Note: the PDK is modified. The flow below ran on IHP SG13G2 with a modified .lib file, in which the cells' delays, pin capacitances and power were randomly rescaled. The results are therefore not those of the original IHP SG13G2. The other PDK files (.lef, .gds, wire RC) are unchanged.

File: src/rtl/scoreboard_warp.sv
// Per-warp scoreboard: tracks in-flight instructions that still owe a
// register write or a memory replay, reports hazard/occupancy status to the
// instruction buffer and hands out the entry ID used by the next allocation.
module scoreboard_warp #(
  parameter int NUM_ENTRIES    = 4,
  parameter int LOGNUM_ENTRIES = $clog2(NUM_ENTRIES),
  parameter int REG_W          = 5
) (
  input  logic                      clk,
  input  logic                      rst,
  input  logic [REG_W-1:0]          src1_IB_Scb,
  input  logic [REG_W-1:0]          src2_IB_Scb,
  input  logic [REG_W-1:0]          dst_IB_Scb,
  input  logic                      src1_valid_IB_Scb,
  input  logic                      src2_valid_IB_Scb,
  input  logic                      dst_valid_IB_Scb,
  input  logic                      replayable_IB_Scb,
  input  logic                      RP_grt_IB_Scb,
  input  logic                      replay_complete_IB_Scb,
  input  logic [LOGNUM_ENTRIES-1:0] replay_complete_ScbID_IB_Scb,
  input  logic                      replay_SW_LWbar_IB_Scb,
  input  logic                      clear_valid_WB_Scb,
  input  logic [LOGNUM_ENTRIES-1:0] clear_ScbID_WB_Scb,
  output logic                      full_Scb_IB,
  output logic                      empty_Scb_IB,
  output logic                      dependent_Scb_IB,
  output logic [LOGNUM_ENTRIES-1:0] ScbID_Scb_IB
);

  logic [NUM_ENTRIES-1:0] entry_valid;
  logic [NUM_ENTRIES-1:0] entry_dst_valid;
  logic [NUM_ENTRIES-1:0] entry_incomplete;
  logic [REG_W-1:0]       entry_dst [NUM_ENTRIES];

  logic alloc;

  // Occupancy flags come purely from registered valid bits, so same-cycle
  // allocations or frees only show up after the edge.
  assign full_Scb_IB  = &entry_valid;
  assign empty_Scb_IB = ~|entry_valid;

  // Only instructions that owe a register write or a replay need an entry.
  assign alloc = RP_grt_IB_Scb && !full_Scb_IB &&
                 (dst_valid_IB_Scb || replayable_IB_Scb);

  // Pick the lowest-numbered free entry; scanning downward lets the lowest win.
  always_comb begin
    ScbID_Scb_IB = '0;
    for (int i = NUM_ENTRIES - 1; i >= 0; i--) begin
      if (!entry_valid[i]) ScbID_Scb_IB = i[LOGNUM_ENTRIES-1:0];
    end
  end

  // Hazard check of the head instruction: RAW on either source, WAW on the
  // destination, and any outstanding replay blocks another memory op.
  always_comb begin
    dependent_Scb_IB = 1'b0;
    for (int i = 0; i < NUM_ENTRIES; i++) begin
      if (entry_valid[i]) begin
        if (entry_dst_valid[i]) begin
          if (src1_valid_IB_Scb && (src1_IB_Scb == entry_dst[i])) dependent_Scb_IB = 1'b1;
          if (src2_valid_IB_Scb && (src2_IB_Scb == entry_dst[i])) dependent_Scb_IB = 1'b1;
          if (dst_valid_IB_Scb  && (dst_IB_Scb  == entry_dst[i])) dependent_Scb_IB = 1'b1;
        end
        if (replayable_IB_Scb && entry_incomplete[i]) dependent_Scb_IB = 1'b1;
      end
    end
  end

  // Entry state update: frees from writeback and replay completion, then
  // allocation into an entry that was free before the edge (never collides).
  always_ff @(posedge clk or negedge rst) begin
    if (!rst) begin
      entry_valid      <= '0;
      entry_dst_valid  <= '0;
      entry_incomplete <= '0;
      for (int i = 0; i < NUM_ENTRIES; i++) entry_dst[i] <= '0;
    end else begin
      if (clear_valid_WB_Scb && entry_valid[clear_ScbID_WB_Scb]) begin
        entry_valid[clear_ScbID_WB_Scb]      <= 1'b0;
        entry_incomplete[clear_ScbID_WB_Scb] <= 1'b0;
      end
      if (replay_complete_IB_Scb && entry_valid[replay_complete_ScbID_IB_Scb] &&
          entry_incomplete[replay_complete_ScbID_IB_Scb]) begin
        entry_incomplete[replay_complete_ScbID_IB_Scb] <= 1'b0;
        if (replay_SW_LWbar_IB_Scb) entry_valid[replay_complete_ScbID_IB_Scb] <= 1'b0;
      end
      if (alloc) begin
        entry_valid[ScbID_Scb_IB]      <= 1'b1;
        entry_dst[ScbID_Scb_IB]        <= dst_IB_Scb;
        entry_dst_valid[ScbID_Scb_IB]  <= dst_valid_IB_Scb;
        entry_incomplete[ScbID_Scb_IB] <= replayable_IB_Scb;
      end
    end
  end

endmodule
File: config.mk
export PLATFORM = ihp-sg13g2
export DESIGN_NAME = scoreboard_warp
export DESIGN_NICKNAME = d
export VERILOG_FILES = /design/src/rtl/scoreboard_warp.sv
export SDC_FILE = /design/constraint.sdc
export NUM_CORES = 1
export LEC_CHECK = 0
export BUFFER_PORTS_ARGS = -buffer_cell sg13g2_buf_2
export CAP_MARGIN = 0
export CORE_ASPECT_RATIO = 0.7
export CORE_MARGIN = 20
export CORE_UTILIZATION = 40
export CTS_BUF_LIST = sg13g2_buf_4
export DETAILED_ROUTE_END_ITERATION = 7
export LIB_FILES = /design/modified/sg13g2_stdcell_typ_1p20V_25C.lib
export PLACE_DENSITY = 0.55
export SLEW_MARGIN = 20
export SYNTH_ARGS = -nofsm -noshare
export SYNTH_HDL_FRONTEND = slang
export SYNTH_SLANG_ARGS = --single-unit
File: constraint.sdc
create_clock -name clk -period 1.6 [get_ports clk]
set_input_delay 0.16 -clock clk [delete_from_list [all_inputs] [get_ports clk]]
set_output_delay 0.16 -clock clk [all_outputs]
set_load 0.005 [all_outputs]
File: ihp-sg13g2_excerpts/config.mk
# From ihp-sg13g2/config.mk (excerpt)
# The design's config.mk overrides what is set with ?=.
export DONT_USE_CELLS += \
sg13g2_lgcp_1 \
sg13g2_sighold \
sg13g2_slgcp_1 \
sg13g2_dfrbp_2
export MIN_ROUTING_LAYER    ?= Metal2
export MAX_ROUTING_LAYER    ?= Metal5
File: ihp-sg13g2_excerpts/tech.lef
# From ihp-sg13g2/lef/sg13g2_tech.lef (excerpt)
LAYER Metal1
  TYPE ROUTING ;
  DIRECTION HORIZONTAL ;
  PITCH 0.42 ;
  WIDTH 0.16 ;
END Metal1
LAYER Metal2
  TYPE ROUTING ;
  DIRECTION VERTICAL ;
  PITCH 0.48 ;
  WIDTH 0.20 ;
END Metal2
LAYER Metal3
  TYPE ROUTING ;
  DIRECTION HORIZONTAL ;
  PITCH 0.42 ;
  WIDTH 0.20 ;
END Metal3
LAYER Metal4
  TYPE ROUTING ;
  DIRECTION VERTICAL ;
  PITCH 0.48 ;
  WIDTH 0.20 ;
END Metal4
LAYER Metal5
  TYPE ROUTING ;
  DIRECTION HORIZONTAL ;
  PITCH 0.42 ;
  WIDTH 0.20 ;
END Metal5
# From ihp-sg13g2/lef/sg13g2_stdcell.lef (excerpt)
SITE CoreSite
  CLASS CORE ;
  SIZE 0.48 BY 3.78 ;
END CoreSite
File: ihp-sg13g2_excerpts/setRC.tcl
# From ihp-sg13g2/setRC.tcl (excerpt)
# kohm/um and pF/um, for estimates until the routed wires are extracted.
set_layer_rc -layer Metal2 -resistance 2.53519E-03 -capacitance 1.69121E-04
set_layer_rc -layer Metal3 -resistance 1.54329E-03 -capacitance 1.82832E-04
set_layer_rc -layer Metal4 -resistance 6.31424E-04 -capacitance 1.66454E-04
set_layer_rc -layer Metal5 -resistance 6.84051E-04 -capacitance 8.57431E-05
set_wire_rc -signal -resistance 2.07259E-03 -capacitance 1.73072E-04
set_wire_rc -clock -resistance 2.48603E-03 -capacitance 1.44812E-04
File: ihp-sg13g2_excerpts/modified/cells.lib
/* Modified .lib (not the original IHP SG13G2 values) */
/* An excerpt, not the whole library; the values are the modified ones that the flow read. It holds,
   for a selection of cell families, the type with the most instances after synthesis of run 1. Some
   cells of the worst setup path after layout of run 1 are included. Delay tables are given for some
   arcs of that path, cut to the rows and columns near its slews and loads. Where several tables fit
   an arc's edges, the slowest sets its delay; tables that set no delay on this path are left out.
   The other tables are samples, cut to their first index points. Other cells, attributes and tables
   are omitted. */
/* /design/modified/sg13g2_stdcell_typ_1p20V_25C.lib (modified) */
library (sg13g2_stdcell_typ_1p20V_25C) {
  delay_model : table_lookup;
  capacitive_load_unit (1,pf);
  leakage_power_unit : "1pW";
  time_unit : "1ns";
  voltage_unit : "1V";
  nom_voltage : 1.2;
  power_lut_template (POWER_7x7ds1) {
    variable_1 : input_transition_time;
    variable_2 : total_output_net_capacitance;
  }
  lu_table_template (TIMING_DELAY_7x7ds1) {
    variable_1 : input_net_transition;
    variable_2 : total_output_net_capacitance;
  }
  power_lut_template (passive_POWER_7x1ds1) {
    variable_1 : input_transition_time;
  }
  cell (sg13g2_a21oi_1) {
    area : 9.072;
    cell_leakage_power : 69.831;
    pin (Y) {
      direction : "output";
      function : "!((A1*A2)+B1)";
      timing () {
        related_pin : "A1";
        timing_sense : negative_unate;
        timing_type : combinational;
        cell_fall (TIMING_DELAY_7x7ds1) {
          index_1 ("0.0966, 0.174");
          index_2 ("0.001, 0.0234");
          values ( \
            "0.0686326, 0.176287", \
            "0.0868663, 0.213236" \
          );
        }
      }
    }
    pin (A1) {
      direction : "input";
      capacitance : 0.00265225;
    }
    pin (A2) {
      direction : "input";
      capacitance : 0.00268355;
    }
    pin (B1) {
      direction : "input";
      capacitance : 0.0025329;
    }
  }
  cell (sg13g2_a22oi_1) {
    area : 10.8486;
    pin (Y) {
      direction : "output";
      function : "!((A1*A2)+(B1*B2))";
      timing () {
        related_pin : "B1";
        timing_sense : negative_unate;
        timing_type : combinational;
        when : "(A1 * !A2)";
        cell_rise (TIMING_DELAY_7x7ds1) {
          index_1 ("0.0186, 0.0966, 0.174");
          index_2 ("0.001, 0.0234");
          values ( \
            "0.0570122, 0.189285", \
            "0.0875936, 0.225227", \
            "0.108453, 0.259634" \
          );
        }
      }
    }
    pin (A1) {
      direction : "input";
      capacitance : 0.00273118;
    }
    pin (A2) {
      direction : "input";
      capacitance : 0.00272421;
    }
    pin (B1) {
      direction : "input";
      capacitance : 0.00267333;
    }
    pin (B2) {
      direction : "input";
      capacitance : 0.00265354;
    }
  }
  cell (sg13g2_and2_1) {
    area : 9.072;
    cell_leakage_power : 66.0528;
    pin (X) {
      direction : "output";
      function : "(A*B)";
      timing () {
        related_pin : "A";
        timing_sense : positive_unate;
        timing_type : combinational;
        cell_rise (TIMING_DELAY_7x7ds1) {
          index_1 ("0.0186, 0.0966, 0.174");
          index_2 ("0.001, 0.0234, 0.039");
          values ( \
            "0.0450823, 0.0918558, 0.121574", \
            "0.0669713, 0.114407, 0.144073", \
            "0.0813355, 0.129333, 0.159153" \
          );
        }
      }
    }
    pin (A) {
      direction : "input";
      capacitance : 0.00246628;
    }
    pin (B) {
      direction : "input";
      capacitance : 0.00246004;
    }
  }
  cell (sg13g2_buf_2) {
    area : 9.072;
    cell_leakage_power : 123.451;
    pin (X) {
      direction : "output";
      function : "A";
      timing () {
        related_pin : "A";
        timing_sense : positive_unate;
        timing_type : combinational;
        cell_fall (TIMING_DELAY_7x7ds1) {
          index_1 ("0.0186, 0.0966, 0.174");
          index_2 ("0.001, 0.0468, 0.078");
          values ( \
            "0.0366286, 0.0735408, 0.0946236", \
            "0.0583972, 0.0960894, 0.117223", \
            "0.0727092, 0.111544, 0.13277" \
          );
        }
      }
    }
    pin (A) {
      direction : "input";
      capacitance : 0.00298596;
    }
  }
  cell (sg13g2_dfrbpq_1) {
    area : 48.9888;
    cell_leakage_power : 209.312;
    pin (Q) {
      direction : "output";
      function : "IQ";
      timing () {
        related_pin : "CLK";
        timing_sense : non_unate;
        timing_type : rising_edge;
        cell_rise (TIMING_DELAY_7x7ds1) {
          index_1 ("0.0186, 0.0966");
          index_2 ("0.0234, 0.039");
          values ( \
            "0.166167, 0.198654", \
            "0.194776, 0.227351" \
          );
        }
      }
    }
    pin (CLK) {
      direction : "input";
      capacitance : 0.00249271;
      internal_power () {
        rise_power (passive_POWER_7x1ds1) {
          index_1 ("0.0186, 0.0966, 0.174");
          values ( \
            "0.013919, 0.0134322, 0.0134655" \
          );
        }
      }
    }
    pin (D) {
      direction : "input";
      capacitance : 0.00127766;
    }
    pin (RESET_B) {
      direction : "input";
      capacitance : 0.00457799;
    }
    ff (IQ,IQN) {
      clear : "RESET_B'";
      clocked_on : "CLK";
      next_state : "D";
    }
  }
  cell (sg13g2_inv_1) {
    area : 5.4432;
    cell_leakage_power : 39.692;
    pin (Y) {
      direction : "output";
      function : "!(A)";
      timing () {
        related_pin : "A";
        timing_sense : negative_unate;
        timing_type : combinational;
        cell_rise (TIMING_DELAY_7x7ds1) {
          index_1 ("0.0186, 0.0966");
          index_2 ("0.001, 0.0234, 0.039");
          values ( \
            "0.0148066, 0.0611258, 0.0922586", \
            "0.02868, 0.0917129, 0.124086" \
          );
        }
      }
    }
    pin (A) {
      direction : "input";
      capacitance : 0.00295347;
    }
  }
  cell (sg13g2_mux2_1) {
    area : 18.144;
    cell_leakage_power : 120.706;
    pin (X) {
      direction : "output";
      function : "(!S*A0)+(S*A1)";
      timing () {
        related_pin : "A0";
        timing_sense : positive_unate;
        timing_type : combinational;
        cell_rise (TIMING_DELAY_7x7ds1) {
          index_1 ("0.0186, 0.0966");
          index_2 ("0.001, 0.0234, 0.039");
          values ( \
            "0.049768, 0.0942547, 0.122218", \
            "0.0721395, 0.116836, 0.14486" \
          );
        }
      }
      internal_power () {
        related_pin : "S";
        rise_power (POWER_7x7ds1) {
          index_1 ("0.0186, 0.0966, 0.174");
          index_2 ("0.001, 0.0234");
          values ( \
            "0.0122536, 0.0127674", \
            "0.0121303, 0.0126181", \
            "0.0120882, 0.0124804" \
          );
        }
      }
    }
    pin (A0) {
      direction : "input";
      capacitance : 0.00311422;
    }
    pin (A1) {
      direction : "input";
      capacitance : 0.00323076;
    }
    pin (S) {
      direction : "input";
      capacitance : 0.00565635;
    }
  }
  cell (sg13g2_nand3_1) {
    area : 9.072;
    cell_leakage_power : 62.7731;
    pin (Y) {
      direction : "output";
      function : "!(A*B*C)";
      timing () {
        related_pin : "A";
        timing_sense : negative_unate;
        timing_type : combinational;
        cell_rise (TIMING_DELAY_7x7ds1) {
          index_1 ("0.0186, 0.0966, 0.174");
          index_2 ("0.001, 0.0234, 0.039");
          values ( \
            "0.017933, 0.062571, 0.0928382", \
            "0.0345059, 0.0926576, 0.123898", \
            "0.0427297, 0.116566, 0.151406" \
          );
        }
      }
    }
    pin (A) {
      direction : "input";
      capacitance : 0.00259179;
    }
    pin (B) {
      direction : "input";
      capacitance : 0.00270854;
    }
    pin (C) {
      direction : "input";
      capacitance : 0.00268125;
    }
  }
  cell (sg13g2_nor4_1) {
    area : 10.8864;
    cell_leakage_power : 80.8071;
    pin (Y) {
      direction : "output";
      function : "!(A+B+C+D)";
      timing () {
        related_pin : "D";
        timing_sense : negative_unate;
        timing_type : combinational;
        cell_fall (TIMING_DELAY_7x7ds1) {
          index_1 ("0.0186, 0.0966");
          index_2 ("0.001, 0.0234, 0.039");
          values ( \
            "0.0183263, 0.0552485, 0.0801936", \
            "0.0368228, 0.0889438, 0.115854" \
          );
        }
      }
    }
    pin (A) {
      direction : "input";
      capacitance : 0.00301662;
    }
    pin (B) {
      direction : "input";
      capacitance : 0.00303303;
    }
    pin (C) {
      direction : "input";
      capacitance : 0.00300205;
    }
    pin (D) {
      direction : "input";
      capacitance : 0.00286092;
    }
  }
  cell (sg13g2_o21ai_1) {
    area : 9.072;
    cell_leakage_power : 55.7216;
    pin (Y) {
      direction : "output";
      function : "!((A1+A2)*B1)";
      timing () {
        related_pin : "A1";
        timing_sense : negative_unate;
        timing_type : combinational;
        cell_rise (TIMING_DELAY_7x7ds1) {
          index_1 ("0.0186, 0.0966, 0.174");
          index_2 ("0.001, 0.0234");
          values ( \
            "0.0441154, 0.147594", \
            "0.0629299, 0.168981", \
            "0.0751634, 0.187285" \
          );
        }
      }
    }
    pin (A1) {
      direction : "input";
      capacitance : 0.003911;
    }
    pin (A2) {
      direction : "input";
      capacitance : 0.0038751;
    }
    pin (B1) {
      direction : "input";
      capacitance : 0.00372317;
    }
  }
  cell (sg13g2_or2_1) {
    area : 9.072;
    cell_leakage_power : 51.7028;
    pin (X) {
      direction : "output";
      function : "(A+B)";
    }
    pin (A) {
      direction : "input";
      capacitance : 0.00237;
    }
    pin (B) {
      direction : "input";
      capacitance : 0.00220524;
    }
  }
  cell (sg13g2_or4_1) {
    area : 14.5152;
    pin (X) {
      direction : "output";
      function : "(A+B+C+D)";
      timing () {
        related_pin : "C";
        timing_sense : positive_unate;
        timing_type : combinational;
        cell_fall (TIMING_DELAY_7x7ds1) {
          index_1 ("0.0186, 0.0966, 0.174");
          index_2 ("0.001, 0.0234");
          values ( \
            "0.186187, 0.283222", \
            "0.214889, 0.31264", \
            "0.238819, 0.337527" \
          );
        }
      }
    }
    pin (A) {
      direction : "input";
      capacitance : 0.00248434;
    }
    pin (B) {
      direction : "input";
      capacitance : 0.00239726;
    }
    pin (C) {
      direction : "input";
      capacitance : 0.00236581;
    }
    pin (D) {
      direction : "input";
      capacitance : 0.002287;
    }
  }
  cell (sg13g2_xor2_1) {
    area : 14.5152;
    cell_leakage_power : 109.042;
    pin (X) {
      direction : "output";
      function : "(A^B)";
      timing () {
        related_pin : "B";
        timing_sense : positive_unate;
        timing_type : combinational;
        when : "!A";
        cell_rise (TIMING_DELAY_7x7ds1) {
          index_1 ("0.0186, 0.0966");
          index_2 ("0.001, 0.0234");
          values ( \
            "0.047161, 0.128109", \
            "0.0668909, 0.149207" \
          );
        }
      }
      internal_power () {
        related_pin : "B";
        rise_power (POWER_7x7ds1) {
          index_1 ("0.0186, 0.0966, 0.174");
          index_2 ("0.001, 0.0234");
          values ( \
            "0.00868321, 0.00817157", \
            "0.00783166, 0.00776383", \
            "0.00764147, 0.00766735" \
          );
        }
      }
    }
    pin (A) {
      direction : "input";
      capacitance : 0.00482603;
    }
    pin (B) {
      direction : "input";
      capacitance : 0.00431391;
    }
  }
}
The following results are with the modified .lib, not the original.
Yosys cells after proc, flatten, opt, wreduce, memory -nomap -nowiden

Index checks and enable logic that the tools add are counted.
Widths: inputs -> output; s select.

Bits in registers: 32
Output and inout bits: 5
Word-level logic and storage cells: 117

$lt $le $gt $ge: 8
Bitwise operators: 8
Eq/ne operators: 12
Reductions and logical operators: 30
Mux-type cells: 52

Operator list:

| cell               | number |
|---|---|
| $eq 5x5->1         | 12 |
| $mux 1             | 30 |
| $mux 4             | 7 |
| $logic_and 1x1->1  | 25 |
| $bwmux 20          | 1 |
| $and 4x4->4        | 4 |
| $demux 5 s2        | 1 |
| $lt 2x3->1 const B | 3 |
| $bwmux 4           | 2 |
| $mux 2             | 4 |
| $not 4->4          | 2 |
| $bmux 1 s2         | 3 |
| $demux 1 s2        | 3 |
| $ge 2x1->1 const B | 3 |
| $mux 5             | 1 |
| $or 4x4->4         | 1 |
| $reduce_and 4->1   | 1 |
| $reduce_or 4->1    | 1 |
| $ge 3x3->1 const B | 1 |
| $lt 3x1->1 const B | 1 |
| $not 2->3          | 1 |
| $logic_not 1->1    | 2 |
| $logic_or 1x1->1   | 1 |

Depth between registers and ports, before layout

Gate-level depths: netlist of run 1.

Depth after elaboration: 26
Gate-level depth with buffers: 6
Gate-level depth less buffers: 5

Worst setup path after synthesis of run 1

Ideal clock, no wire load.

Kind: input-to-output
From: in dst_IB_Scb[4]
To: out dependent_Scb_IB
Path buffers: 1
Stages on the path: 6
Path slack: 769 ps
Data arrival time: 671 ps
Path through: buf_2 > xor2_1 > nor4_1 > a22oi_1 > a21oi_1 > or4_1

Longest elaborated chain between the ends: 24
Elaborated cells on any way between the ends: 30

RTL lines:

| element            | RTL line | text |
|---|---|---|
| start: declaration | 13       | `input logic [REG_W-1:0] dst_IB_Scb,` |
| $eq 5x5->1         | 63       | `if (dst_valid_IB_Scb && (dst_IB_Scb == entry_dst[i])) dependent_Scb_IB = 1'b1;` |
| $logic_and 1x1->1  | 63       |  |
| $mux 1             | 63       |  |
| $mux 1             | 60       | `if (entry_dst_valid[i]) begin` |
| $mux 1             | 65       | `if (replayable_IB_Scb && entry_incomplete[i]) dependent_Scb_IB = 1'b1;` |
| $mux 1             | 59       | `if (entry_valid[i]) begin` |
| $mux 1             | 61       | `if (src1_valid_IB_Scb && (src1_IB_Scb == entry_dst[i])) dependent_Scb_IB = 1'b1;` |
| $mux 1             | 62       | `if (src2_valid_IB_Scb && (src2_IB_Scb == entry_dst[i])) dependent_Scb_IB = 1'b1;` |
| (+8 left out)      | -        |  |
| $mux 1             | 65       |  |
| $mux 1             | 59       |  |
| $mux 1             | 61       |  |
| $mux 1             | 62       |  |
| $mux 1             | 63       |  |
| $mux 1             | 60       |  |
| $mux 1             | 65       |  |
| $mux 1 (*)         | 59       |  |
| end: declaration   | 26       | `output logic dependent_Scb_IB,` |

Every way passes the cells marked *; elsewhere a longest branch is shown, timed or not.

Final worst setup path of run 1

From: reg entry_dst[17] (netlist name)
To: out dependent_Scb_IB

Longest elaborated chain between the ends: 26
Elaborated cells on any way between the ends: 30

RTL lines:

| element                          | RTL line | text |
|---|---|---|
| start: declaration               | 33       | `logic [REG_W-1:0] entry_dst [NUM_ENTRIES];` |
| start signal: indexed assignment | 90       | `entry_dst[ScbID_Scb_IB] <= dst_IB_Scb;` |
| $eq 5x5->1                       | 61       |  |
| $logic_and 1x1->1                | 61       |  |
| $mux 1                           | 61       |  |
| $mux 1                           | 62       |  |
| $mux 1 (*)                       | 63       |  |
| $mux 1 (*)                       | 60       |  |
| $mux 1 (*)                       | 65       |  |
| $mux 1 (*)                       | 59       |  |
| (+10 left out)                   | -        |  |
| $mux 1                           | 65       |  |
| $mux 1 (*)                       | 59       |  |
| $mux 1                           | 61       |  |
| $mux 1                           | 62       |  |
| $mux 1                           | 63       |  |
| $mux 1                           | 60       |  |
| $mux 1                           | 65       |  |
| $mux 1 (*)                       | 59       |  |

Marks and branches as above.

The excerpt's cells in the synthesized netlist of run 1

Cells by type:

| library cell                  | number | total area (µm²) |
|---|---|---|
| xor2_1                        | 48     | 696.7 |
| dfrbpq_1                      | 32     | 1567.6 |
| mux2_1                        | 25     | 453.6 |
| a21oi_1                       | 16     | 145.2 |
| and2_1                        | 15     | 136.1 |
| nor4_1                        | 13     | 141.5 |
| o21ai_1                       | 8      | 72.6 |
| nand3_1                       | 7      | 63.5 |
| inv_1                         | 7      | 38.1 |
| a22oi_1                       | 5      | 54.2 |
| buf_2                         | 4      | 36.3 |
| or2_1                         | 2      | 18.1 |
| or4_1                         | 1      | 14.5 |
| types not in the excerpt (14) | 39     | 511.7 |
| total                         | 222    | 3949.8 |

Slew, load and delay along the final worst setup path of run 1

Extracted parasitics: loads include the wires, and delays are computed at the effective capacitance, not at the whole load.

Kind: reg-to-output
Clock arrival at the launching flip-flop: 0.1335 ns

Arc by arc:

| library cell | pins     | edges        | input wire delay (ns) | slew at the input (ns) | load (pF) | cell delay (ns) | arrival at the output (ns) |
|---|---|---|---|---|---|---|---|
| dfrbpq_1     | CLK to Q | rise to rise | 0.0000                | 0.0261                 | 0.0267    | 0.1756          | 0.3091 |
| xor2_1       | B to X   | rise to rise | 0.0005                | 0.0856                 | 0.0059    | 0.0821          | 0.3917 |
| nor4_1       | D to Y   | rise to fall | 0.0001                | 0.0477                 | 0.0032    | 0.0294          | 0.4212 |
| a22oi_1      | B1 to Y  | fall to rise | 0.0000                | 0.0254                 | 0.0102    | 0.1144          | 0.5356 |
| a21oi_1      | A1 to Y  | rise to fall | 0.0002                | 0.1207                 | 0.0052    | 0.0953          | 0.6311 |
| or4_1        | C to X   | fall to fall | 0.0001                | 0.0652                 | 0.0076    | 0.2322          | 0.8633 |
| buf_2        | A to X   | fall to fall | 0.0001                | 0.0615                 | 0.0086    | 0.0547          | 0.9181 |

Data arrival time: 0.9183 ns
Required time: 1.4400 ns
Path slack: 0.5217 ns

The following results are with the modified .lib, not the original.
==> results.txt, run 1 <==
- Routed WL: 8.35 mm
* Placement Setup Slack: 0.600 ns
- Across all setup checks in the final design, the least slack found is 0.522 ns.
* Detailed-placement wirelength estimate: 6.59 mm
- Detailed router's first-iteration violation count: 82
* MaxCap Viol Count: 0
* Number of warning messages in the yosys log: 1
- Setup violations remaining at the end of the flow were counted as 0.
- Cells after Synth: 222
- Effective utilization at floorplan: 42.0%
- Routing usage on Metal2: 13.2%
* Final count of pins violating max slew: 0
- The H-tree generated during clock tree synthesis spans 3 levels.
- The die covers 0.0196 mm^2.
- The smallest clock period supported by the final layout is computed as 1.08 ns.
* Reported net switching power: 962 uW
- Highest Clock Rate: 927 MHz
* Clk pin slew, worst setup/hold paths: 0.03 ns
- Crit-path leading delay family: simple AND/OR/NAND/NOR gates
- Area share of the largest cell type after synthesis: 39.7%
* Global-route layer with the greatest usage: Metal2
- Per report_power, the combinational group accounts for 31.2% of the total.
- The worst setup path is launched from a register.
- Share of post-route cells with drive strength above 1: 18.4%
- Post-CTS setup repair buffer count: 0
- The worst setup path is of the register to output port kind.
* Setup crit start: entry_dst[17]$_DFFE_PN0P_
- Clock tree synthesis inserted a total of 9 buffers.
- Placer Congestion: 0.505
* Height of the die: 123 um
- The die is 159 um wide.
* Number of detailed-route iterations in the first pass: 5
- Leakage Power: 0.180 uW
- R2r endpoint: entry_valid[2]$_DFF_PN0_
* Floorplan Core Area: 0.00941 mm^2
- Ordered list of cells on the worst path: xor2_1 > nor4_1 > a22oi_1 > a21oi_1 > or4_1 > buf_2
- 34 I/O pins were placed.
- Maximum root-to-sink buffer count: 2
- After synthesis, the share of cell area in mux cells is 13.0%.
- Tightest Hold Check Type: input pin to register
* Max_slew headroom: 86.0%
- Total routing resource utilization after global routing: 6.00%
- GR Util Metal4: 0%
* Critical path peak fanout: 4
- The setup check on the worst reg-to-reg path leaves a slack of 0.73 ns.
* Category of the worst setup path capture point: output port
- Area fraction in and, or, nand and nor cells after synthesis: 14.8%
* Number of cells on the worst reg-to-reg path: 3
- Final hold viol count: 0
- Setup repair after global routing missed its margin: false
- Largest family of logic cells by synthesized area: XOR/XNOR gates
- Following the worst setup path forward leads to its endpoint at dependent_Scb_IB.
- TritonCTS built the clock tree.
* Unique cell type count in the Yosys netlist: 27
- I/O Buffers: 33
* Setup TNS: 0 ns
- Sequential cells account for 58.5% of the total power.
- The finished layout holds 267 standard cells, fillers aside.
- The initial antenna violation count was 0.
* Number of placed instances, taps included: 258
- The startpoint identified for the worst register-to-register timing path is entry_valid[0]$_DFF_PN0_.
* WL/cell: 31.3 um
- Vias in the first global route: 1935
* Slew at the pin closest to its max-slew limit: 0.352 ns
- Entering global routing, the biggest net connects 9 pins.
- Summing the areas of all compound-gate instances in the mapped netlist gives 7.62% of the synthesized area.
- Slowest Stage Delay on Critical Path: 0.23 ns
* Area added between synthesis and finish: 10.7%
- The first global-routing pass estimated 13.0 mm of wire.
* Arrival time of the worst setup path: 0.92 ns
- Dividing the synthesized area by the synthesized cell count gives 17.8 um^2.
- Top cells by area in the synthesized netlist: sg13g2_dfrbpq_1 (40%), sg13g2_xor2_1 (18%), sg13g2_mux2_1 (11%)
* Share of the clock period used by the worst path after layout: 67.4%
- Synthesis produced a netlist with a net count of 251.
* Top cell type by total area after synthesis: sg13g2_dfrbpq_1
- Switching part of the total: 23.8%
- Count of vias placed by the detailed router: 1721
- #FFs+latches synth: 32
- Crit. path cell count: 6
- P per Cell Area: 922 mW/mm^2
* Most frequently used flop master after synthesis: sg13g2_dfrbpq_1
- Mean number of vias per cell: 6.45
- Skew-Pair Late Insertion Delay: 0.13 ns
- The clock arrives with 0.00636 ns of skew.
- The slowest stage of the critical path is the sg13g2_or4_1 cell.
- Row generation in the floorplan step produced 21 rows.
* Antenna-violating nets left: 0
- For this run, the register share of the synthesized area comes to 39.7%.
- Taps Inserted: 0
* Outcome: complete, no violations
- Clock sink count: 32
* P_int: 3070 uW
- Once the clock tree was built, the resizer swapped 0 gates to a different size.
- Mapped Area: 0.00395 mm^2
- The cell sitting at the root of the clock tree is a sg13g2_buf_4.
- The max-fanout violation count was 0.
* Number of hold buffers added after cts: 0
- The total overflow left after global routing is 0.
* CP required: 1.44 ns
- The synthesized netlist devotes 22.0% of its cell area to XOR and XNOR gates.
- 0 antenna diodes ended up in the layout.
- Global routing consumed, on the Metal3 layer, 11.0% of the routing resources.
- Detailed-route DRC error count: 0
- In the final design database the tool counted 298 nets.
- Together, buffers and inverters on the worst path number 1.
* Clock power share: 10.3%
- IR drop worst, VDD: 6.63 mV
==> power groups by stage <==
stage	Combinational (uW)	Sequential, uW	Clock, uW
floorplan	995	2270	0
finish	1260	2360	414
global placement	1260	2380	0
global route	1350	2410	451
detailed placement	1250	2360	0
CTS	1260	2360	419
==> cell usage after synthesis (5+ instances only) <==
cell type         n
sg13g2_inv_1      7
sg13g2_a21oi_1   16
sg13g2_xnor2_1   12
sg13g2_xor2_1    48
sg13g2_mux2_1    25
sg13g2_o21ai_1    8
sg13g2_nand2b_1   5
sg13g2_and2_1    15
sg13g2_nor4_1    13
sg13g2_nand3_1    7
sg13g2_dfrbpq_1  32
sg13g2_a22oi_1    5
==> state kept, by name, indices dropped and copies added (netlist names) <==
name / count
entry_incomplete: 4
entry_dst_valid: 4
entry_dst: 20
entry_valid: 4
==> worst reg2reg max path: cells and delay by family (launching register included) <==
family / cells / stage delay (ns)
AND/OR/NAND/NOR: 3 / 0.58
flip-flops: 1 / 0.20
==> layer usage <==
metal   wire, um  share of wire, %
Metal5         0                 0
Metal4        95               1.1
Metal3      4360                52
Metal2      3890                47
==> cells by family after synthesis <==
| kind of cell | count (synthesis) |
|---|---|
| AO/OA/AOI/OAI | 31 |
| XOR/XNOR | 60 |
| buffers and inverters | 13 |
| flip-flops | 32 |
| multiplexers | 28 |
| AND/OR/NAND/NOR | 58 |
==> how the worst min path moves through the flow <==
stage / start / to / slack (ns) / depth (start not counted)
finish: dst_valid_IB_Scb / entry_dst_valid[2]$_DFFE_PN0P_ / 0.16 / 2
global route: dst_valid_IB_Scb / entry_dst_valid[3]$_DFFE_PN0P_ / 0.15 / 2
CTS: dst_valid_IB_Scb / entry_dst_valid[2]$_DFFE_PN0P_ / 0.15 / 2
detailed placement: entry_dst_valid[0]$_DFFE_PN0P_ / entry_dst_valid[0]$_DFFE_PN0P_ / 0.22 / 1
global placement: entry_dst_valid[0]$_DFFE_PN0P_ / entry_dst_valid[0]$_DFFE_PN0P_ / 0.22 / 1
floorplan: entry_dst_valid[0]$_DFFE_PN0P_ / entry_dst_valid[0]$_DFFE_PN0P_ / 0.21 / 1
==> final cells by class <==
class / count / area, um^2
Clock buffer: 9 / 131
Fill cell: 582 / 5040
Inverter: 7 / 38.1
Multi-Input combinational cell: 177 / 2270
Sequential cell: 32 / 1570
Timing Repair Buffer: 42 / 365
==> through the flow <==
step / util (%) / cell area [um^2] / hold WS, ns / total power, uW
final: 46.4 / 4370 / 0.159 / 4030
after global routing: 46.4 / 4370 / 0.152 / 4210
after CTS: 46.4 / 4370 / 0.154 / 4040
after detailed placement: 45.1 / 4240 / 0.221 / 3620
after global placement: 45.1 / 4240 / 0.218 / 3640
after floorplan: - / 3950 / 0.209 / 3270
==> cell usage in the layout, fill, tap and decap left out, types with 7 or more instances in the layout <==
cell type,count
sg13g2_xor2_1,48
sg13g2_buf_2,33
sg13g2_dfrbpq_1,32
sg13g2_mux2_1,25
sg13g2_a21oi_1,16
sg13g2_and2_1,15
sg13g2_nor4_1,13
sg13g2_xnor2_1,12
sg13g2_buf_4,9
sg13g2_buf_1,9
sg13g2_o21ai_1,8
sg13g2_inv_1,7
sg13g2_nand3_1,7
Note: power is estimated with default switching activity, not from simulation.
==> run 2: changes to the inputs <==
- ABC_AREA: not set -> 1
- clock period: 1.6 -> 1.1 ns (I/O delays scaled with it)
The following results are with the modified .lib, not the original.
==> run 2 against run 1 <==
  * Synthesized cell count rose by 62%
  * Clock power increased by 39%
  * Clock skew fell by 0.0027 ns
  * First-iteration DRC count decreased by 18%
  * Register-to-register slack lost 0.41 ns
  * Sequential share of layout area down 3.7 points
  * Combinational power is 36% higher
==> results.txt, run 2 <==
- Worst path bufs/invs: 2
* Detailed-placement wirelength estimate: 8.25 mm
* Vias in the first global route: 2482
- Pin count of the biggest net entering global routing: 9
- Of the available clock period, the critical path in the final layout requires 80.8%.
* Most frequently used flop master after synthesis: sg13g2_dfrbpq_1
- Yosys attributes the largest share of cell area to sg13g2_dfrbpq_1 (36%), sg13g2_nand2_1 (18%), sg13g2_xor2_1 (8.9%).
- For this run, global-route usage on Metal2 was measured as 13.8%.
- Number of warning messages in the yosys log: 1
* Leakage Power: 0.198 uW
* Unique cell type count in the Yosys netlist: 24
- In this design, the critical path's most frequently occurring cell is sg13g2_nand2_1.
- The region available for standard cell placement spans 0.0104 mm^2.
* Number of flip-flops under the largest register name: 20
- Clock sink count: 32
- The worst pin sits at a relative slew slack of 93.8%.
* Post-CTS setup repair buffer count: 0
- Power spread over the standard cell area amounts to 1160 mW/mm^2.
* Cell with the biggest individual delay on the critical path: sg13g2_dfrbpq_1
* Register area share after synthesis: 35.6%
* Outcome: complete, no violations
- In the final design database the tool counted 439 nets.
* GR Layer Usage Metal3: 13.2%
* Arrival time of the worst setup path: 0.78 ns
* Critical path peak fanout: 6
- Number of primary I/O pins: 34
- In this run the critical register-to-register path is captured at entry_dst[0]$_DFFE_PN0P_.
- Highest Clock Rate: 1120 MHz
* Top cell type by total area after synthesis: sg13g2_dfrbpq_1
- Net count after synthesis: 389
* # rows: 22
- Taps Inserted: 0
- Clock skew on the completed layout was measured at 0.00363 ns.
* Cell with the most instances after synthesis: sg13g2_nand2_1
- The first global-routing pass estimated 15.7 mm of wire.
- In this run the worst setup path terminates at dependent_Scb_IB.
* Crit-path leading delay family: simple AND/OR/NAND/NOR gates
- Across all layers, the routed design uses 2312 vias.
- Antenna violations before repair: 0
* Area added between synthesis and finish: 10.7%
* I/O Buffers: 33
- Area share of the largest cell type after synthesis: 35.6%
- Global-route layer with the greatest usage: Metal2
- For the final routed database, the setup TNS stands at 0 ns.
* Number of cells on the worst reg-to-reg path: 7
- WS Path Type: register to output port
* Total routing resource utilization after global routing: 6.76%
- The worst hold path belongs to the class input pin to asynchronous set/reset pin.
- Setup slack on the worst reg-to-reg path comes out at 0.32 ns.
- Max-cap violations in this run came to 0.
- For the pin with the worst max-slew slack, the measured transition is 0.156 ns.
- Total setup violations reported at the end of the flow: 0
- Cells after Synth: 360
- CTS root buffer: sg13g2_buf_4
- #FFs+latches synth: 32
- WL/cell: 24.4 um
- Height of the die: 128 um
- Antenna-violating nets left: 0
- Gates resized during post-CTS repair numbered 0.
- Final hold viol count: 0
* Largest register by flop count: entry_dst
- In the synthesized netlist, the cells that appear most often are sg13g2_nand2_1 (107), sg13g2_nor2_1 (48), sg13g2_o21ai_1 (36), sg13g2_dfrbpq_1 (32), sg13g2_inv_1 (31).
- Number of max-fanout violations in the final report: 0
- The routed design uses 73 um of Metal4 wire.
* Category of the worst setup path capture point: output port
* Setup crit start: entry_dst[12]$_DFFE_PN0P_
- The multi-input combinational cells in the finished layout cover a total of 0.00259 mm^2.
- Final worst-path setup slack: 0.211 ns
* Placement Setup Slack: 0.301 ns
- Routed WL: 9.95 mm
- Slowest Stage Delay on Critical Path: 0.19 ns
- Once the floorplan was initialized, standard cells occupied 42.4% of the core.
- Mapped Area: 0.00440 mm^2
* Skew-Pair Late Insertion Delay: 0.13 ns
- IR drop worst, VDD: 24.9 mV
- GR Util Metal4: 0%
* Wire length on Metal3: 5.23 mm
* Detailed-route DRC error count: 0
* Most frequent cells in the layout: sg13g2_nand2_1 (107), sg13g2_nor2_1 (48), sg13g2_o21ai_1 (36)
- Origin of the critical flop-to-flop path: entry_valid[1]$_DFF_PN0_
- After clock tree synthesis, the clock-pin slew on the worst setup and hold paths is 0.02 ns.
- Overall die area: 0.0211 mm^2
- In the final layout, the share of cells above drive strength 1 is 13.7%.
- Setup repair after global routing left no endpoint under its margin.
- TritonCTS built the clock tree.
- Final standard cell area without fillers: 0.00487 mm^2
* FF/Latch Area: 0.00157 mm^2
* Ordered list of cells on the worst path: xnor2_1 > nand2_1 > nor2_1 > nand2_1 > nand3_1 > nand2_1 > nand2_1 > nand2_1 > nand2_1 > inv_1 > nand2_1 > buf_2
* Sort of element at the start of the critical path: register
* Placer Congestion: 0.467
- Hold repair after CTS inserted 0 buffers.
* Final count of pins violating max slew: 0
- Summed over all layers, the global routing overflow is 0.
- 0 antenna diodes ended up in the layout.
* Synthesized area divided by synthesized cell count: 12.2 um^2
- Clock buffers created by TritonCTS: 9
- Wire length on Metal2: 4.64 mm
- Chip Width: 165 um
- The library cell used most frequently in the layout, excluding fill and tap cells, is sg13g2_nand2_1.
* Final critical delay including setup and external delays: 0.889 ns
- At the worst endpoint, the required time is 0.99 ns.
- Summing all placed instances gives a cell area of 0.00474 mm^2.
- Counting along the longest clock path gives a buffer depth of 2.
- Maximum level of the CTS H-tree: 3
* Detailed router's first-iteration violation count: 67
- In the routed layout, each cell is associated on average with a via count of 5.67.
- Filler Cells Inserted: 661
- The pre-antenna-repair detailed-routing pass consisted of 4 iterations.
- In this run the number of cells on the critical path is 12.
- Cells fill 47.0% of the core in the end.
run 2: kinds of logic (layout without fill, tap and decap cells):
logic type | Yosys count | count (layout) | share of synthesized area [%]
AO/OA/AOI/OAI | 39 | 39 | 8.36
XOR/XNOR | 39 | 39 | 12.9
buffers and inverters | 40 | 88 | 5.56
flip-flops | 32 | 32 | 35.6
AND/OR/NAND/NOR | 210 | 210 | 37.6
run 2: worst reg2reg max path: cells and delay by family, from the launching register on:
kind / cells / stage delay [ns]
buffers and inverters: 1 / 0.11
flip-flops: 1 / 0.20
AO/OA/AOI/OAI: 2 / 0.10
AND/OR/NAND/NOR: 4 / 0.28
run 2: worst min path at each step:
stage                                              start                             end  slack (ns)  cells after the start
after global routing                       dst_IB_Scb[2]        entry_dst[2]$_DFFE_PN0P_        0.11                      3
final                                                rst        entry_dst[3]$_DFFE_PN0P_        0.12                      1
after floorplan                                      rst        entry_dst[0]$_DFFE_PN0P_        0.18                      0
after detailed placement  entry_dst_valid[1]$_DFFE_PN0P_  entry_dst_valid[1]$_DFFE_PN0P_        0.20                      2
after CTS                                  dst_IB_Scb[2]        entry_dst[2]$_DFFE_PN0P_        0.11                      3
after global placement    entry_dst_valid[1]$_DFFE_PN0P_  entry_dst_valid[1]$_DFFE_PN0P_        0.20                      2
run 2: area by class of cell:
cell class / instances / area share [%]
Multi-Input combinational cell: 288 / 53.2
Sequential cell: 32 / 32.2
Timing Repair Buffer: 42 / 7.48
Inverter: 37 / 4.50
Clock buffer: 9 / 2.68
run 2: per-layer routing:
metal	up-vias	part of all wire, %
Metal1	1252	-
Metal2	1042	47
Metal3	18	53
Metal4	0	0.73
Metal5	-	0
run 2: power by group:
group / internal [uW] / switching [uW] / total, uW
sequential: 2930 / 458 / 3380
combinational: 881 / 833 / 1710
clock: 309 / 267 / 576
total: 4120 / 1560 / 5670
run 2: metrics by stage:
step / cells / hold WS (ns) / power [uW]
2_1_floorplan: 360 / 0.178 / 4540
3_3_place_gp: 399 / 0.200 / 5140
3_5_place_dp: 399 / 0.198 / 5100
4_1_cts: 408 / 0.113 / 5680
5_1_grt: 408 / 0.112 / 6010
6_report: 408 / 0.119 / 5670
==> run 3: changes to the inputs <==
- PLACE_DENSITY: 0.55 -> 0.57
- clock period: 1.1 -> 0.8 ns (I/O delays scaled with it)
The following results are with the modified .lib, not the original.
==> run 3 against run 2 <==
  * The run now ends with negative setup slack unresolved
  * Global-route usage rose by 0.55 points
  * Die area did not move
  * Design area rose by 4.3%
  * Clock skew barely moved
  * Count of clock-buffer cells in the layout did not move
  * Flip-flop and latch count did not move
  * Critical endpoint unchanged
  * Hold slack got worse by 0.036 ns
  * Critical path type unchanged
  * Routed wire length rose by 8.2%
  * Combinational power rose by 65%
==> results.txt, run 3 (synthesized netlist as in run 2, its figures left out) <==
* Outcome: finished, violations left
- Violated checks: negative setup slack
- Arrival time of the worst setup path: 0.73 ns
* Category of the worst setup path capture point: output port
- The worst hold path begins at dst_IB_Scb[4].
- The clock reaches the later pin of the worst-skew pair after 0.13 ns.
- The die covers 0.0211 mm^2.
- The register with the most flip-flops in the layout has 20 of them.
- In this run the power spent charging and discharging nets is 2390 uW.
- The via count of the first global-routing pass is 2553.
- Clk pin slew, worst setup/hold paths: 0.02 ns
- Of the cells placed in the final design, the portion with a size suffix greater than 1 is 23.6%.
- WL/cell: 25.7 um
- Cell with the biggest individual delay on the critical path: sg13g2_dfrbpq_2
* Chip Width: 165 um
- During I/O placement, the number of pins put on the boundary was 34.
- WS Path Type: register to output port
* IR drop worst, VDD: 23.7 mV
- In this run, CTS created clock tree buffers numbering 9.
* Mean number of vias per cell: 5.65
- Total setup violations reported at the end of the flow: 1
- The startpoint identified for the worst register-to-register timing path is entry_valid[1]$_DFF_PN0_.
- Floorplan Core Area: 0.0104 mm^2
* Taps Inserted: 0
* Global-route wire length before repair: 16.7 mm
* Final critical delay including setup and external delays: 0.811 ns
- Portion of total power attributed to combinational logic: 33.9%
* Share of the clock period used by the worst path after layout: 101%
- Most common cell after layout, fill and taps aside: sg13g2_nand2_1
- Filler Cells Inserted: 635
* Detailed-route DRC error count: 0
- Total routing resource utilization after global routing: 7.31%
* Clock sink count: 32
* Setup skew after layout: 0.00381 ns
- The placed instances occupy a cell area of 0.00481 mm^2.
- Max-cap violations in this run came to 0.
- TritonCTS clock tree: done
- Derived from the worst setup path, the maximum achievable clock frequency is 1230 MHz.
- Net switching is 28.8% of the power.
* P_int: 5920 uW
- For this design the ratio of total power to cell area is 1640 mW/mm^2.
- Effective utilization at floorplan: 42.4%
* Placer Congestion: 0.461
* Max_slew headroom: 93.4%
- For the pin with the worst max-slew slack, the measured transition is 0.166 ns.
* Relative contribution of sequential cells to total power: 56.4%
* Final count of pins violating max slew: 0
* Top cell by count, worst path: sg13g2_nand2_1
* Setup crit start: entry_dst[13]$_DFFE_PN0P_
- For this block, the via count after detailed routing is 2366.
* Final standard cell area without fillers: 0.00508 mm^2
* Largest register by flop count: entry_dst
- Post-layout power: 8310 uW
* Maximum level of the CTS H-tree: 3
- For the worst setup path, the data required time is 0.72 ns.
- Per report_power, the clock group accounts for 9.7% of the total.
- In this run, post-CTS hold repair placed 0 buffers.
- Entering global routing, the biggest net connects 9 pins.
- Tightest Hold Check Type: input pin to register
* Routed WL: 10.8 mm
- Crit-path leading delay family: simple AND/OR/NAND/NOR gates
- In this run the worst path has a maximum fanout of 5.
- In the final design database the tool counted 450 nets.
- # rows: 22
- Antenna violations before repair: 0
* Final worst-path setup slack: -0.0108 ns
* Height of the die: 128 um
- Most frequent cells in the layout: sg13g2_nand2_1 (100), sg13g2_nor2_1 (40), sg13g2_o21ai_1 (36)
* CTS root buffer: sg13g2_buf_4
- The number of buffers and inverters on the critical path is 2.
- Final hold viol count: 0
- Slowest Stage Delay on Critical Path: 0.15 ns
- Before antenna repair, the detailed router went through 4 iterations.
- Count of antenna diodes in the layout: 0
- For this block, the initial DRC count from the detailed router was 100.
* Setup repair after global routing missed its margin: true
- The analysis attributes to cell leakage a power of 0.195 uW.
- In this run the tool buffered the top-level ports with 33 buffer cells.
- Area added between synthesis and finish: 15.4%
- The max-fanout violation count came to 0.
- The detail route stage leaves a number of antenna-violating nets equal to 0.
* Sort of element at the start of the critical path: register
- Ordered list of cells on the worst path: xor2_1 > nor2_1 > nand3_1 > nand3_1 > nand2_1 > nand2_1 > nand2_1 > nand2_2 > inv_2 > nand2_2 > buf_2
- At the placement stage, the worst setup path has a slack of 0.0593 ns.
- The total overflow left after global routing is 0.
- Detailed-placement wirelength estimate: 8.77 mm
- Maximum root-to-sink buffer count: 2
## run 3: changes by cell type in the layout (fill, tap and decap cells not counted), sizes merged
cell,delta
buf,+11
## run 3: path summary, 6_finish.rpt
| kind | end | slack, ns | cells after the start |
|---|---|---|---|
| min | entry_dst[4]$_DFFE_PN0P_ | 0.08 | 3 |
| max | dependent_Scb_IB | -0.01 | 11 |
| max reg2reg | entry_valid[3]$_DFF_PN0_ | 0.05 | 7 |
| max in group asynchronous | entry_dst_valid[1]$_DFFE_PN0P_ | 0.52 | 2 |
| min in group asynchronous | entry_dst[9]$_DFFE_PN0P_ | 0.11 | 1 |
| min reg2reg | entry_dst_valid[0]$_DFFE_PN0P_ | 0.20 | 2 |
## run 3: stage by stage
stage               TNS [ns]  hold WS (ns)  util, %  std cells
floorplan                  0         0.148        -        360
global placement           0         0.200     46.3        406
detailed placement         0         0.200     46.3        406
CTS                  -0.0103        0.0692     48.4        417
global route         -0.0745        0.0692     49.0        419
finish               -0.0108        0.0827     49.0        419
## run 3: area by class of cell
type                    instances  area [um^2]  share of cell area, %
clock buffers                   9          131                   2.57
inverters                      37          240                   4.71
multi-input cells             288         2650                   52.1
flip-flops and latches         32         1600                   31.5
repair buffers                 53          463                   9.10
## run 3: worst min-delay path: cells and delay by family
kind                   cells  cell delay, ns
buffers and inverters      1            0.05
AND/OR/NAND/NOR            1            0.03
AO/OA/AOI/OAI              1            0.03
## run 3: power by group through the flow
stage	clock network (uW)	logic, uW	registers, uW
finish	808	2820	4680
global route	893	3140	4760
CTS	833	2680	4670
detailed placement	0	2570	4570
global placement	0	2600	4580
floorplan	0	1830	4410
## run 3: per-layer routing
metal | track usage [%] | wire length [um] | up-vias
Metal1 | - | - | 1278
Metal2 | 14.8 | 4960 | 1060
Metal3 | 14.4 | 5700 | 24
Metal4 | 0 | 89 | 4
Metal5 | 0 | 10 | -
## run 3: what timing repair did
item,in CTS,in global routing
setup endpoints to repair,1,3
resized for setup,30,14
pin swaps,10,3
setup buffers,2,2
